File: config.mk
export PLATFORM = asap7
export DESIGN_NAME = mips_cycle_controller
export DESIGN_NICKNAME = d
export VERILOG_FILES = /design/src/rtl/cpu_ctrl_pkg.sv /design/src/rtl/mips_cycle_controller.sv
export SDC_FILE = /design/constraint.sdc
export NUM_CORES = 1
export LEC_CHECK = 0
export ABC_CLOCK_PERIOD_IN_PS = 810
export CORE_UTILIZATION = 50
export CORNER = TC
export DETAILED_ROUTE_END_ITERATION = 12
export DONT_BUFFER_PORTS = 1
export PLACE_DENSITY = 0.68
export SLEW_MARGIN = 20
export SYNTH_ARGS = -nofsm -noshare
export SYNTH_HDL_FRONTEND = slang
export SYNTH_SLANG_ARGS = --single-unit
File: constraint.sdc
# times in ps, capacitances in fF
create_clock -name clk -period 810 [get_ports clk]
set_clock_uncertainty 20 [all_clocks]
set_input_delay 81 -clock clk [delete_from_list [all_inputs] [get_ports clk]]
set_output_delay 81 -clock clk [all_outputs]
set_load 5 [all_outputs]
File: src/rtl/cpu_ctrl_pkg.sv
// Shared types and constants for the multi-cycle MIPS sequencer.
// The bus request struct lets the controller build and gate a request as one value.
package cpu_ctrl_pkg;

    typedef enum logic [1:0] {
        FETCH  = 2'd0,
        EXEC   = 2'd1,
        HALTED = 2'd2
    } ctrl_state_t;

    localparam logic [31:0] HALT_ADDR_DEFAULT = 32'h0000_0000;
    localparam logic [3:0]  BE_WORD           = 4'hF;

    typedef struct packed {
        logic        read;
        logic        write;
        logic [31:0] address;
        logic [3:0]  byteenable;
    } bus_req_t;

    localparam bus_req_t BUS_IDLE = '{read: 1'b0, write: 1'b0,
                                      address: 32'h0000_0000, byteenable: 4'h0};

    // Load/store request for the EXEC phase; a load takes priority over a store.
    function automatic bus_req_t ls_request(input logic        is_load,
                                            input logic        is_store,
                                            input logic [31:0] address,
                                            input logic [3:0]  byteenable);
        bus_req_t req;
        req = BUS_IDLE;
        if (is_load) begin
            req.read = 1'b1;
        end else begin
            req.write = is_store;
        end
        if (is_load || is_store) begin
            req.address    = address;
            req.byteenable = byteenable;
        end else begin
            req.address    = 32'h0000_0000;
            req.byteenable = 4'h0;
        end
        return req;
    endfunction

    // Instruction fetch request for a given PC.
    function automatic bus_req_t fetch_request(input logic [31:0] pc);
        bus_req_t req;
        req = '{read: 1'b1, write: 1'b0, address: pc, byteenable: BE_WORD};
        return req;
    endfunction

endpackage

File: src/rtl/mips_cycle_controller.sv
// FETCH/EXEC sequencer for the bus-based MIPS CPU: owns the memory port,
// drives PC stall/state, detects halt and counts retired instructions.
module mips_cycle_controller
    import cpu_ctrl_pkg::*;
#(
    parameter logic [31:0] HALT_ADDR = HALT_ADDR_DEFAULT,
    parameter int          CNT_W     = 32
) (
    input  logic             clk,
    input  logic             rst,
    input  logic [31:0]      pc,
    input  logic             is_load,
    input  logic             is_store,
    input  logic [31:0]      ls_address,
    input  logic [3:0]       ls_byteenable,
    input  logic [31:0]      ls_writedata,
    input  logic             mem_waitrequest,
    input  logic [31:0]      mem_readdata,
    output logic [31:0]      mem_address,
    output logic             mem_read,
    output logic             mem_write,
    output logic [3:0]       mem_byteenable,
    output logic [31:0]      mem_writedata,
    output logic [31:0]      instr_reg,
    output logic [31:0]      load_data,
    output logic             stall,
    output logic             state,
    output logic             commit,
    output logic             active,
    output logic [CNT_W-1:0] instr_count
);

    localparam logic [CNT_W-1:0] CNT_ZERO = {CNT_W{1'b0}};
    localparam logic [CNT_W-1:0] CNT_ONE  = {{(CNT_W-1){1'b0}}, 1'b1};

    ctrl_state_t      state_r;
    ctrl_state_t      state_nxt_s;
    bus_req_t         req_s;
    logic             stall_s;
    logic             commit_s;
    logic             at_halt_s;
    logic             exec_done_s;
    logic             fetch_done_s;
    logic [31:0]      instr_reg_r;
    logic [CNT_W-1:0] instr_count_r;
    logic             active_r;

    assign at_halt_s    = (pc == HALT_ADDR);
    assign exec_done_s  = !((is_load || is_store) && mem_waitrequest);
    assign fetch_done_s = (state_r == FETCH) && !at_halt_s && !mem_waitrequest;

    // State register.
    always_ff @(posedge clk) begin
        if (rst) begin
            state_r <= FETCH;
        end else begin
            state_r <= state_nxt_s;
        end
    end

    // Next-state logic.
    always_comb begin
        state_nxt_s = state_r;
        case (state_r)
            FETCH: begin
                if (at_halt_s) begin
                    state_nxt_s = HALTED;
                end else if (!mem_waitrequest) begin
                    state_nxt_s = EXEC;
                end else begin
                    state_nxt_s = FETCH;
                end
            end
            EXEC: begin
                if (exec_done_s) begin
                    state_nxt_s = FETCH;
                end else begin
                    state_nxt_s = EXEC;
                end
            end
            HALTED:  state_nxt_s = HALTED;
            default: state_nxt_s = FETCH;
        endcase
    end

    // Bus request and PC handshake per state; stalled unless EXEC completes.
    always_comb begin
        req_s    = BUS_IDLE;
        stall_s  = 1'b1;
        commit_s = 1'b0;
        case (state_r)
            FETCH: begin
                if (at_halt_s) begin
                    req_s = BUS_IDLE;
                end else begin
                    req_s = fetch_request(pc);
                end
            end
            EXEC: begin
                req_s = ls_request(is_load, is_store, ls_address, ls_byteenable);
                if (exec_done_s) begin
                    stall_s  = 1'b0;
                    commit_s = 1'b1;
                end else begin
                    stall_s  = 1'b1;
                    commit_s = 1'b0;
                end
            end
            HALTED:  req_s = BUS_IDLE;
            default: req_s = BUS_IDLE;
        endcase
    end

    // Fetched instruction, retire counter and run flag.
    always_ff @(posedge clk) begin
        if (rst) begin
            instr_reg_r   <= 32'h0000_0000;
            instr_count_r <= CNT_ZERO;
            active_r      <= 1'b1;
        end else begin
            if (fetch_done_s) begin
                instr_reg_r <= mem_readdata;
            end
            if (commit_s) begin
                instr_count_r <= instr_count_r + CNT_ONE;
            end
            if (state_nxt_s == HALTED) begin
                active_r <= 1'b0;
            end
        end
    end

    // Reset must kill any in-flight request immediately, not at the next edge.
    assign mem_read       = req_s.read  && !rst;
    assign mem_write      = req_s.write && !rst;
    assign mem_address    = req_s.address;
    assign mem_byteenable = req_s.byteenable;
    assign mem_writedata  = ls_writedata;
    assign commit         = commit_s && !rst;
    assign stall          = stall_s;
    assign state          = (state_r == EXEC);
    assign load_data      = mem_readdata;
    assign instr_reg      = instr_reg_r;
    assign instr_count    = instr_count_r;
    assign active         = active_r;

endmodule

==> results of run 1 <==
-- how the worst max path moves through the flow --
stage	start	to	slack, ps	cells past startpoint
final	state_r[0]	mem_address[26]	283	4
after global routing	state_r[0]	mem_address[26]	266	4
after CTS	state_r[0]	mem_address[24]	283	4
after detailed placement	state_r[1]	instr_reg[8]	336	3
after global placement	state_r[1]	instr_reg[10]	344	3
after floorplan	pc[6]	mem_byteenable[0]	414	5
-- worst reg2reg max path: stages, from the launching register on --
cell	delay [ps]
DFFHQNx1	152
AND3x1	151
NAND2x2	104
AO21x2	60
-- routing by layer --
layer  routed length [microns]  GRT usage
M7                           0          0
M6                           5    0.00414
M5                         148     0.0635
M4                         216     0.0629
M3                         626      0.178
M2                         451      0.185
-- cells in the final DEF (no fill, tap or decap), types with 2 or more instances in the layout --
master	count
NOR2x1	39
NOR3x1	2
BUFx24	2
INVx1	70
OA21x2	3
OR3x1	14
OR4x1	19
DFFHQNx1	67
NAND2x1	2
XNOR2x1	4
AO31x2	3
OAI21x1	4
AO21x1	12
XNOR2x2	18
BUFx4	9
BUFx10	2
AND4x1	34
BUFx2	2
AND2x2	23
OR5x1	19
OR2x2	8
AND3x1	14
AO32x1	32
AO21x2	29
-- power breakdown --
group / leakage [nW] / internal, W / total (W) / switching, W
logic: 31.6 / 0.0000105 / 0.0000360 / 0.0000255
clock network: 3.49 / 0.0000583 / 0.0000961 / 0.0000378
registers: 14.8 / 0.000102 / 0.000105 / 0.00000349
-- layout make-up --
class | instances | area share
clock buffer | 14 | 0.0402
clock inverter | 2 | 0.00328
inverter | 71 | 0.0541
multi-input combinational | 283 | 0.520
sequential | 67 | 0.338
tap | 80 | 0.0404
timing repair buffer | 3 | 0.00404
-- per-stage QoR --
step           total power (W)  instance area [sq um]  utilization
6_report              0.000237                   57.7        0.488
5_1_grt               0.000243                   57.7        0.488
4_1_cts               0.000239                   57.6        0.487
3_5_place_dp          0.000145                   55.1        0.465
3_3_place_gp          0.000145                   55.1        0.465
2_1_floorplan         0.000160                   60.4            -
-- cell families after synthesis --
kind of cell,after synthesis,synth area share
XOR/XNOR,22,0.0594
buffers and inverters,173,0.180
flip-flops,67,0.324
AO/OA/AOI/OAI,84,0.155
AND/OR/NAND/NOR,177,0.283
-- what timing repair did --
action                                 in CTS  in global routing
hold buffers                                1                  1
endpoints found under the hold margin       2                  1
resized for setup                           0                  0
==> impl_metrics.py, run 1 <==
metrics = {
    "synthesis": {
        "ys_top_cells_by_count": "BUFx2 (96), INVx1 (71), DFFHQNx1 (67)",
        "synth_cell_type_count": 27,
        "syn_area_sq_um": 60.4,
        "yosys_warnings": 1,
        "ys_seq_elements": 67,
        "yosysMostFrequentCell": "BUFx2",
        "synth_top_area_frac": 0.324,
        "yosysTopAreaCell": "DFFHQNx1",
        "synth-main-ff-cell": "DFFHQNx1",
        "synthTopCellsByArea": "DFFHQNx1 (32%), BUFx2 (12%), AO32x1 (6.2%), AND4x1 (5.7%), NOR2x1 (5.6%)",
        "async_flop_share": 0,
        "syn-num-nets": 660,
        "yosysSeqAreaShare": 0.324,
        "syn_inst": 523,
        "syn-mean-instance-area_sq_um": 0.115,
    },
    "timing": {
        "worst_pin_slew_ps": 243,
        "timing.fmax_ghz": 1.90,
        "fin_tns_setup_ps": 0,
        "slew_viol_final": 0,
        "setup_violations": 0,
        "timing.hold.ws_ps": 4.12,
        "period_needed_ps": 527,
        "finalHoldViolCount": 0,
        "setup_ws_ps": 283,
        "max_slew_margin": 0.240,
        "rsz0062_at_grt": "no",
        "period_share": 0.651,
    },
    "detailed_routing": {
        "dr.pass1.iters": 4,
        "vias_per_cell": 8.53,
        "dr.first_iter.drc_count": 110,
        "drt-total-wl_mm": 1.45,
        "final_antenna_net_count": 0,
        "routedWlPerCell_microns": 2.78,
        "route.detailed.drc": 0,
        "via_count": 4433,
    },
    "cts": {
        "cts_tree": "done",
        "path_clk_slew_ps": 22,
        "cts_buffers": 9,
        "worstSkewPairLatency_ps": 63,
        "clkSinkCount": 67,
        "cts-root-buf": "BUFx4",
        "cts-htree-levels": 3,
        "cts_buffer_depth": 2,
        "cts_setup_buffers": 0,
    },
    "critical_path": {
        "rrSetupSlack_ps": 322,
        "cpPeakStageDelay_ps": 135,
        "crit_chain": "INVx1, AND2x2, OA21x2, AO32x1",
        "critPathBufInv": 1,
        "critical_path.top_delay_family": "flip-flops",
        "cp.arrival_ps": 426,
        "start_kind": "flip-flop",
        "critPathKind": "reg -> out",
        "timing.rr.end": "instr_reg[3]",
        "rr_worst_depth": 3,
        "crit_fanout": 37,
        "worstReg2RegStart": "state_r[1]",
        "end_kind": "primary output",
        "crit_required_ps": 709,
        "critPathSlowestCell": "DFFHQNx1",
    },
    "place": {
        "hpwl_mm": 1.07,
        "dpl.cell_count": 502,
        "dp_slack_ps": 336,
        "gp_congestion": 0.561,
        "io_buffers": 0,
    },
    "global_route": {
        "grt_max_degree": 43,
        "overflow": 0,
        "groute.usage.overall": 0.0986,
        "grt_pass1_vias": 4039,
        "grt_pass1_wl_mm": 2.09,
    },
    "hold_path": {
        "worstHoldPathType": "in -> reg",
        "holdPathEnd": "state_r[0]",
        "min_path_cells": 2,
        "hold_start": "mem_waitrequest",
    },
    "floorplanning": {
        "dieArea_sq_um": 169,
        "num_io_pins": 307,
        "core_area_sq_um": 118,
        "die_width_microns": 13.0,
        "die_h_microns": 13.0,
        "placementRows": 40,
        "start_util": 0.510,
    },
    "finish": {
        "area_growth_pct": -4.42,
        "final_cells": 520,
        "n_antenna_cell": 0,
        "ff_latch_area_sq_um": 19.5,
        "drive_above_1_share": 0.241,
        "fill_cells": 656,
        "multi_input_area_sq_um": 30.0,
        "final_nets": 572,
    },
    "power": {
        "peakVddDrop_mv": 1.84,
        "cellPowerDensity_mw_per_mm2": 4110,
        "power.leakage_nw": 49.9,
    },
    "run": {
        "maxCapViolations": 0,
    },
    "outcome": {
        "status": "complete, no violations",
    },
}
(Power assumes the default switching activity.)
==> run 2, diff against run 1 <==
- ABC_CLOCK_PERIOD_IN_PS: 810 -> 520
- clock period: 810 -> 520 ps (I/O delays scaled with it)
==> run 2 against run 1 <==
Net effect:
- power increased by 66%
- clock-buffer cell count increased by 1
- critical path depth increased by 1
- design area increased by 8.9%
- worst hold slack got worse by 1.5 ps
- worst setup slack got worse by 210 ps
- largest cell class unchanged
- critical endpoint is now mem_address[23]
- register-to-register slack got worse by 170 ps
==> impl_metrics.py, run 2 (same netlist as run 1, synthesis figures left out) <==
metrics = {
    "outcome": {
        "status": "complete, no violations",
    },
    "detailed_routing": {
        "dr.pass1.iters": 4,
        "via_count": 4691,
        "final_antenna_net_count": 0,
        "drt-total-wl_mm": 1.51,
        "routedWlPerCell_microns": 2.58,
        "route.detailed.drc": 0,
        "vias_per_cell": 7.99,
        "dr.first_iter.drc_count": 79,
    },
    "place": {
        "dpl.cell_count": 505,
        "gp_congestion": 0.561,
        "hpwl_mm": 1.07,
        "io_buffers": 0,
        "dp_slack_ps": 109,
    },
    "critical_path": {
        "end_kind": "primary output",
        "critPathSlowestCell": "OA21x2",
        "critPathBufInv": 2,
        "crit_chain": "BUFx3, INVx1, AND2x2, OA21x2, AO32x1",
        "critical_path.top_delay_family": "compound AO/OA/AOI/OAI gates",
        "crit_required_ps": 448,
        "crit_fanout": 37,
        "cp.arrival_ps": 373,
        "cpPeakStageDelay_ps": 64,
        "critPathKind": "reg -> out",
        "start_kind": "flip-flop",
    },
    "cts": {
        "cts_buffers": 9,
        "clkSinkCount": 67,
        "cts_tree": "done",
        "path_clk_slew_ps": 24,
        "post_cts_resized": 0,
        "cts-root-buf": "BUFx4",
        "cts_buffer_depth": 2,
        "cts-htree-levels": 3,
        "worstSkewPairLatency_ps": 63,
    },
    "timing": {
        "setup_violations": 0,
        "period_share": 0.855,
        "finalHoldViolCount": 0,
        "timing.fmax_ghz": 2.25,
        "fin_tns_setup_ps": 0,
        "worst_pin_slew_ps": 195,
        "timing.hold.ws_ps": 2.64,
        "rsz0062_at_grt": "no",
        "slew_viol_final": 0,
        "setup_ws_ps": 75.3,
        "max_slew_margin": 0.392,
        "period_needed_ps": 445,
    },
    "finish": {
        "layout_common_cells": "INVx1 (70), DFFHQNx1 (67), BUFx2 (66)",
        "area_growth_pct": 4.10,
        "final_common_cell": "INVx1",
        "final_nets": 639,
        "n_antenna_cell": 0,
        "final_cells": 587,
        "multi_input_area_sq_um": 30.0,
        "ff_latch_area_sq_um": 19.5,
        "post-route-util": 0.531,
        "drive_above_1_share": 0.341,
        "fill_cells": 627,
    },
    "floorplanning": {
        "placementRows": 40,
        "die_h_microns": 13.0,
        "dieArea_sq_um": 169,
        "die_width_microns": 13.0,
        "num_io_pins": 307,
        "core_area_sq_um": 118,
        "start_util": 0.510,
    },
    "global_route": {
        "grt_max_degree": 46,
        "groute.usage.overall": 0.105,
        "grt_pass1_wl_mm": 2.25,
        "overflow": 0,
        "grt_pass1_vias": 4428,
    },
    "hold_path": {
        "worstHoldPathType": "in -> reg",
    },
    "power": {
        "peakVddDrop_mv": 4.51,
        "power.leakage_nw": 56.0,
        "cellPowerDensity_mw_per_mm2": 6260,
    },
    "run": {
        "maxCapViolations": 0,
    },
}
-- run 2: cell types whose count changed in the layout (fill, tap and decap cells not counted), sizes merged --
cell	before	now
BUF	17	85
INV	73	72
-- run 2: what timing repair did --
item | CTS | global route
setup buffers | 0 | 0
hold buffers | 55 | 11
endpoints found under the hold margin | 35 | 11
-- run 2: worst paths after layout --
kind	startpoint	endpoint	slack, ps	depth (start not counted)
hold / removal	mem_readdata[22]	instr_reg[22]	3	3
setup / recovery	state_r[0]	mem_address[23]	75	5
hold reg to reg	instr_count[2]	instr_count[2]	51	2
setup reg to reg	instr_count[1]	instr_count[27]	149	5
-- run 2: final cells by class --
cell class	instances	area share
clock inverter	1	0.00186
tap	80	0.0371
sequential	67	0.311
clock buffer	15	0.0415
multi-input combinational	283	0.477
timing repair buffer	70	0.0821
inverter	71	0.0496
-- run 2: metal layers --
layer  part of all wire  routed length (microns)  track usage  vias up
M1                    -                        -            -     1702
M2                 0.30                      458        0.194     2294
M3                 0.46                      702        0.206      468
M4                 0.14                      217       0.0660      209
M5                0.087                      131       0.0519       18
M6               0.0033                        5      0.00414        0
M7                    0                        0            0        -
-- run 2: where the power goes --
group | leakage, nW | switching [W] | internal, W
logic | 37.3 | 0.0000452 | 0.0000225
registers | 14.8 | 0.00000414 | 0.000159
clock network | 3.89 | 0.0000603 | 0.000103
-- run 2: through the flow --
stage	power, W	instance area [sq um]
after floorplan	0.000249	60.4
after global routing	0.000402	62.9
final	0.000393	62.9
after global placement	0.000226	55.3
after detailed placement	0.000227	55.3
after CTS	0.000393	62.1
-- run 2: worst register-to-register path: cells and delay by family (launching register included) --
kind | cells | stage delay [ps]
simple gates | 5 | 275
flops | 1 | 72
==> run 3, diff against run 2 <==
- CTS_BUF_LIST: unset -> BUFx4_ASAP7_75t_R BUFx8_ASAP7_75t_R
==> run 3 against run 2 <==
Net effect:
- power fell by 17%
- sequential share of layout area increased by 0.61 points
- cell count up 0.17%
- clock power shrank 41%
- combinational power about the same
- sequential power hardly changed
==> impl_metrics.py, run 3 (same netlist as run 1, synthesis figures left out) <==
metrics = {
    "critical_path": {
        "rr_worst_depth": 5,
        "start_kind": "flip-flop",
        "cp.arrival_ps": 371,
        "worstReg2RegStart": "instr_count[1]",
        "cpPeakStageDelay_ps": 65,
        "crit_required_ps": 448,
        "critPathKind": "reg -> out",
        "crit_chain": "BUFx3, INVx1, AND2x2, OA21x2, AO32x1",
        "critPathSlowestCell": "OA21x2",
        "crit_fanout": 37,
        "end_kind": "primary output",
        "timing.rr.end": "instr_count[27]",
        "rrSetupSlack_ps": 153,
    },
    "floorplanning": {
        "dieArea_sq_um": 169,
        "start_util": 0.510,
        "die_width_microns": 13.0,
        "placementRows": 40,
        "num_io_pins": 307,
        "die_h_microns": 13.0,
        "core_area_sq_um": 118,
    },
    "finish": {
        "drive_above_1_share": 0.343,
        "design_area_sq_um": 61.7,
        "post-route-util": 0.521,
        "layout_common_cells": "INVx1 (70), DFFHQNx1 (67), BUFx2 (67)",
        "n_antenna_cell": 0,
        "area_growth_pct": 2.10,
        "final_nets": 640,
        "final_common_cell": "INVx1",
    },
    "global_route": {
        "grt_pass1_wl_mm": 2.25,
        "grt_pass1_vias": 4448,
        "grt_max_degree": 46,
        "groute.usage.overall": 0.105,
        "grt_use_m4": 0.0620,
        "grtUsagem2": 0.195,
        "grt_busiest_layer": "M3",
        "overflow": 0,
        "m3_usage": 0.206,
    },
    "timing": {
        "slew_viol_final": 0,
        "setup_violations": 0,
        "rsz0062_at_grt": "no",
        "period_share": 0.852,
        "timing.fmax_ghz": 2.26,
        "period_needed_ps": 443,
        "finalHoldViolCount": 0,
        "worst_pin_slew_ps": 202,
        "max_slew_margin": 0.369,
        "fin_tns_setup_ps": 0,
    },
    "detailed_routing": {
        "route.detailed.drc": 0,
        "dr.first_iter.drc_count": 85,
        "final_antenna_net_count": 0,
        "dr.pass1.iters": 4,
        "drt-total-wl_mm": 1.52,
        "vias_per_cell": 8.05,
        "routedWlPerCell_microns": 2.59,
        "via_count": 4736,
    },
    "run": {
        "maxCapViolations": 0,
    },
    "power": {
        "power_w": 0.000327,
        "peakVddDrop_mv": 2.92,
        "power.leakage_nw": 53.9,
        "cellPowerDensity_mw_per_mm2": 5300,
    },
    "cts": {
        "cts_buffer_depth": 2,
        "cts_buffers": 9,
        "cts-root-buf": "BUFx4",
        "path_clk_slew_ps": 23,
        "cts_tree": "done",
        "clkSinkCount": 67,
        "cts-htree-levels": 3,
        "worstSkewPairLatency_ps": 63,
    },
    "hold_path": {
        "min_path_cells": 4,
        "hold_start": "mem_waitrequest",
        "holdPathEnd": "state_r[0]",
        "worstHoldPathType": "in -> reg",
    },
    "place": {
        "io_buffers": 0,
        "placed_cell_area_sq_um": 55.3,
        "hpwl_mm": 1.07,
        "gp_congestion": 0.561,
    },
    "outcome": {
        "status": "complete, no violations",
    },
}
==> run 3: cell count changes in the layout (fill, tap and decap cells not counted), sizes merged <==
| cell | before | now |
|---|---|---|
| BUF | 85 | 80 |
| INV | 72 | 78 |
==> run 3: report_power, final <==
part           leakage (nW)  internal [W]  switching [W]   total, W
Clock                  1.64     0.0000362      0.0000599  0.0000961
Combinational          37.4     0.0000226      0.0000453  0.0000679
Sequential             14.8      0.000159     0.00000415   0.000163
==> run 3: routing by layer <==
layer / share of wire / routed length [microns]
M2: 0.30 / 461
M4: 0.14 / 216
M6: 0.0033 / 5
M3: 0.46 / 705
M7: 0 / 0
M5: 0.087 / 133
==> run 3: worst max path at each step <==
stage                     from                end  slack (ps)
global route        state_r[0]    mem_address[23]          60
detailed placement       pc[6]      instr_reg[10]         109
CTS                 state_r[0]    mem_address[24]          77
floorplan                pc[6]  mem_byteenable[0]         182
global placement         pc[6]      instr_reg[24]         110
finish              state_r[0]    mem_address[23]          77
==> run 3: stage by stage <==
| step | setup slack, ps | hold slack, ps | std cells |
|---|---|---|---|
| 2_1_floorplan | 182 | 41.5 | 523 |
| 3_3_place_gp | 110 | 32.6 | 505 |
| 3_5_place_dp | 109 | 32.1 | 505 |
| 4_1_cts | 76.9 | 0.0590 | 577 |
| 5_1_grt | 59.6 | 8.55 | 588 |
| 6_report | 76.9 | 11.0 | 588 |
==> run 3: final cells by class <==
| class | instances | area, sq um |
|---|---|---|
| Inverter | 71 | 3.12 |
| Tap cell | 80 | 2.33 |
| Multi-Input combinational cell | 283 | 30.0 |
| Timing Repair Buffer | 71 | 5.23 |
| Clock inverter | 7 | 0.525 |
| Sequential cell | 67 | 19.5 |
| Clock buffer | 9 | 0.919 |
| Fill cell | 636 | 56.7 |
==> run 3: repair_timing <==
| item | CTS | global route |
|---|---|---|
| setup buffers | 0 | 0 |
| hold endpoints to repair | 35 | 11 |
| resized for setup | 0 | 0 |
| hold buffers | 56 | 11 |
==> run 3: critical path, delay by kind of cell (launching register included) <==
family                 cells  cell delay, ps
and+or+nand+nor            1              40
AOI/OAI and AO/OA          2             127
DFF                        1              60
buffers and inverters      2              72
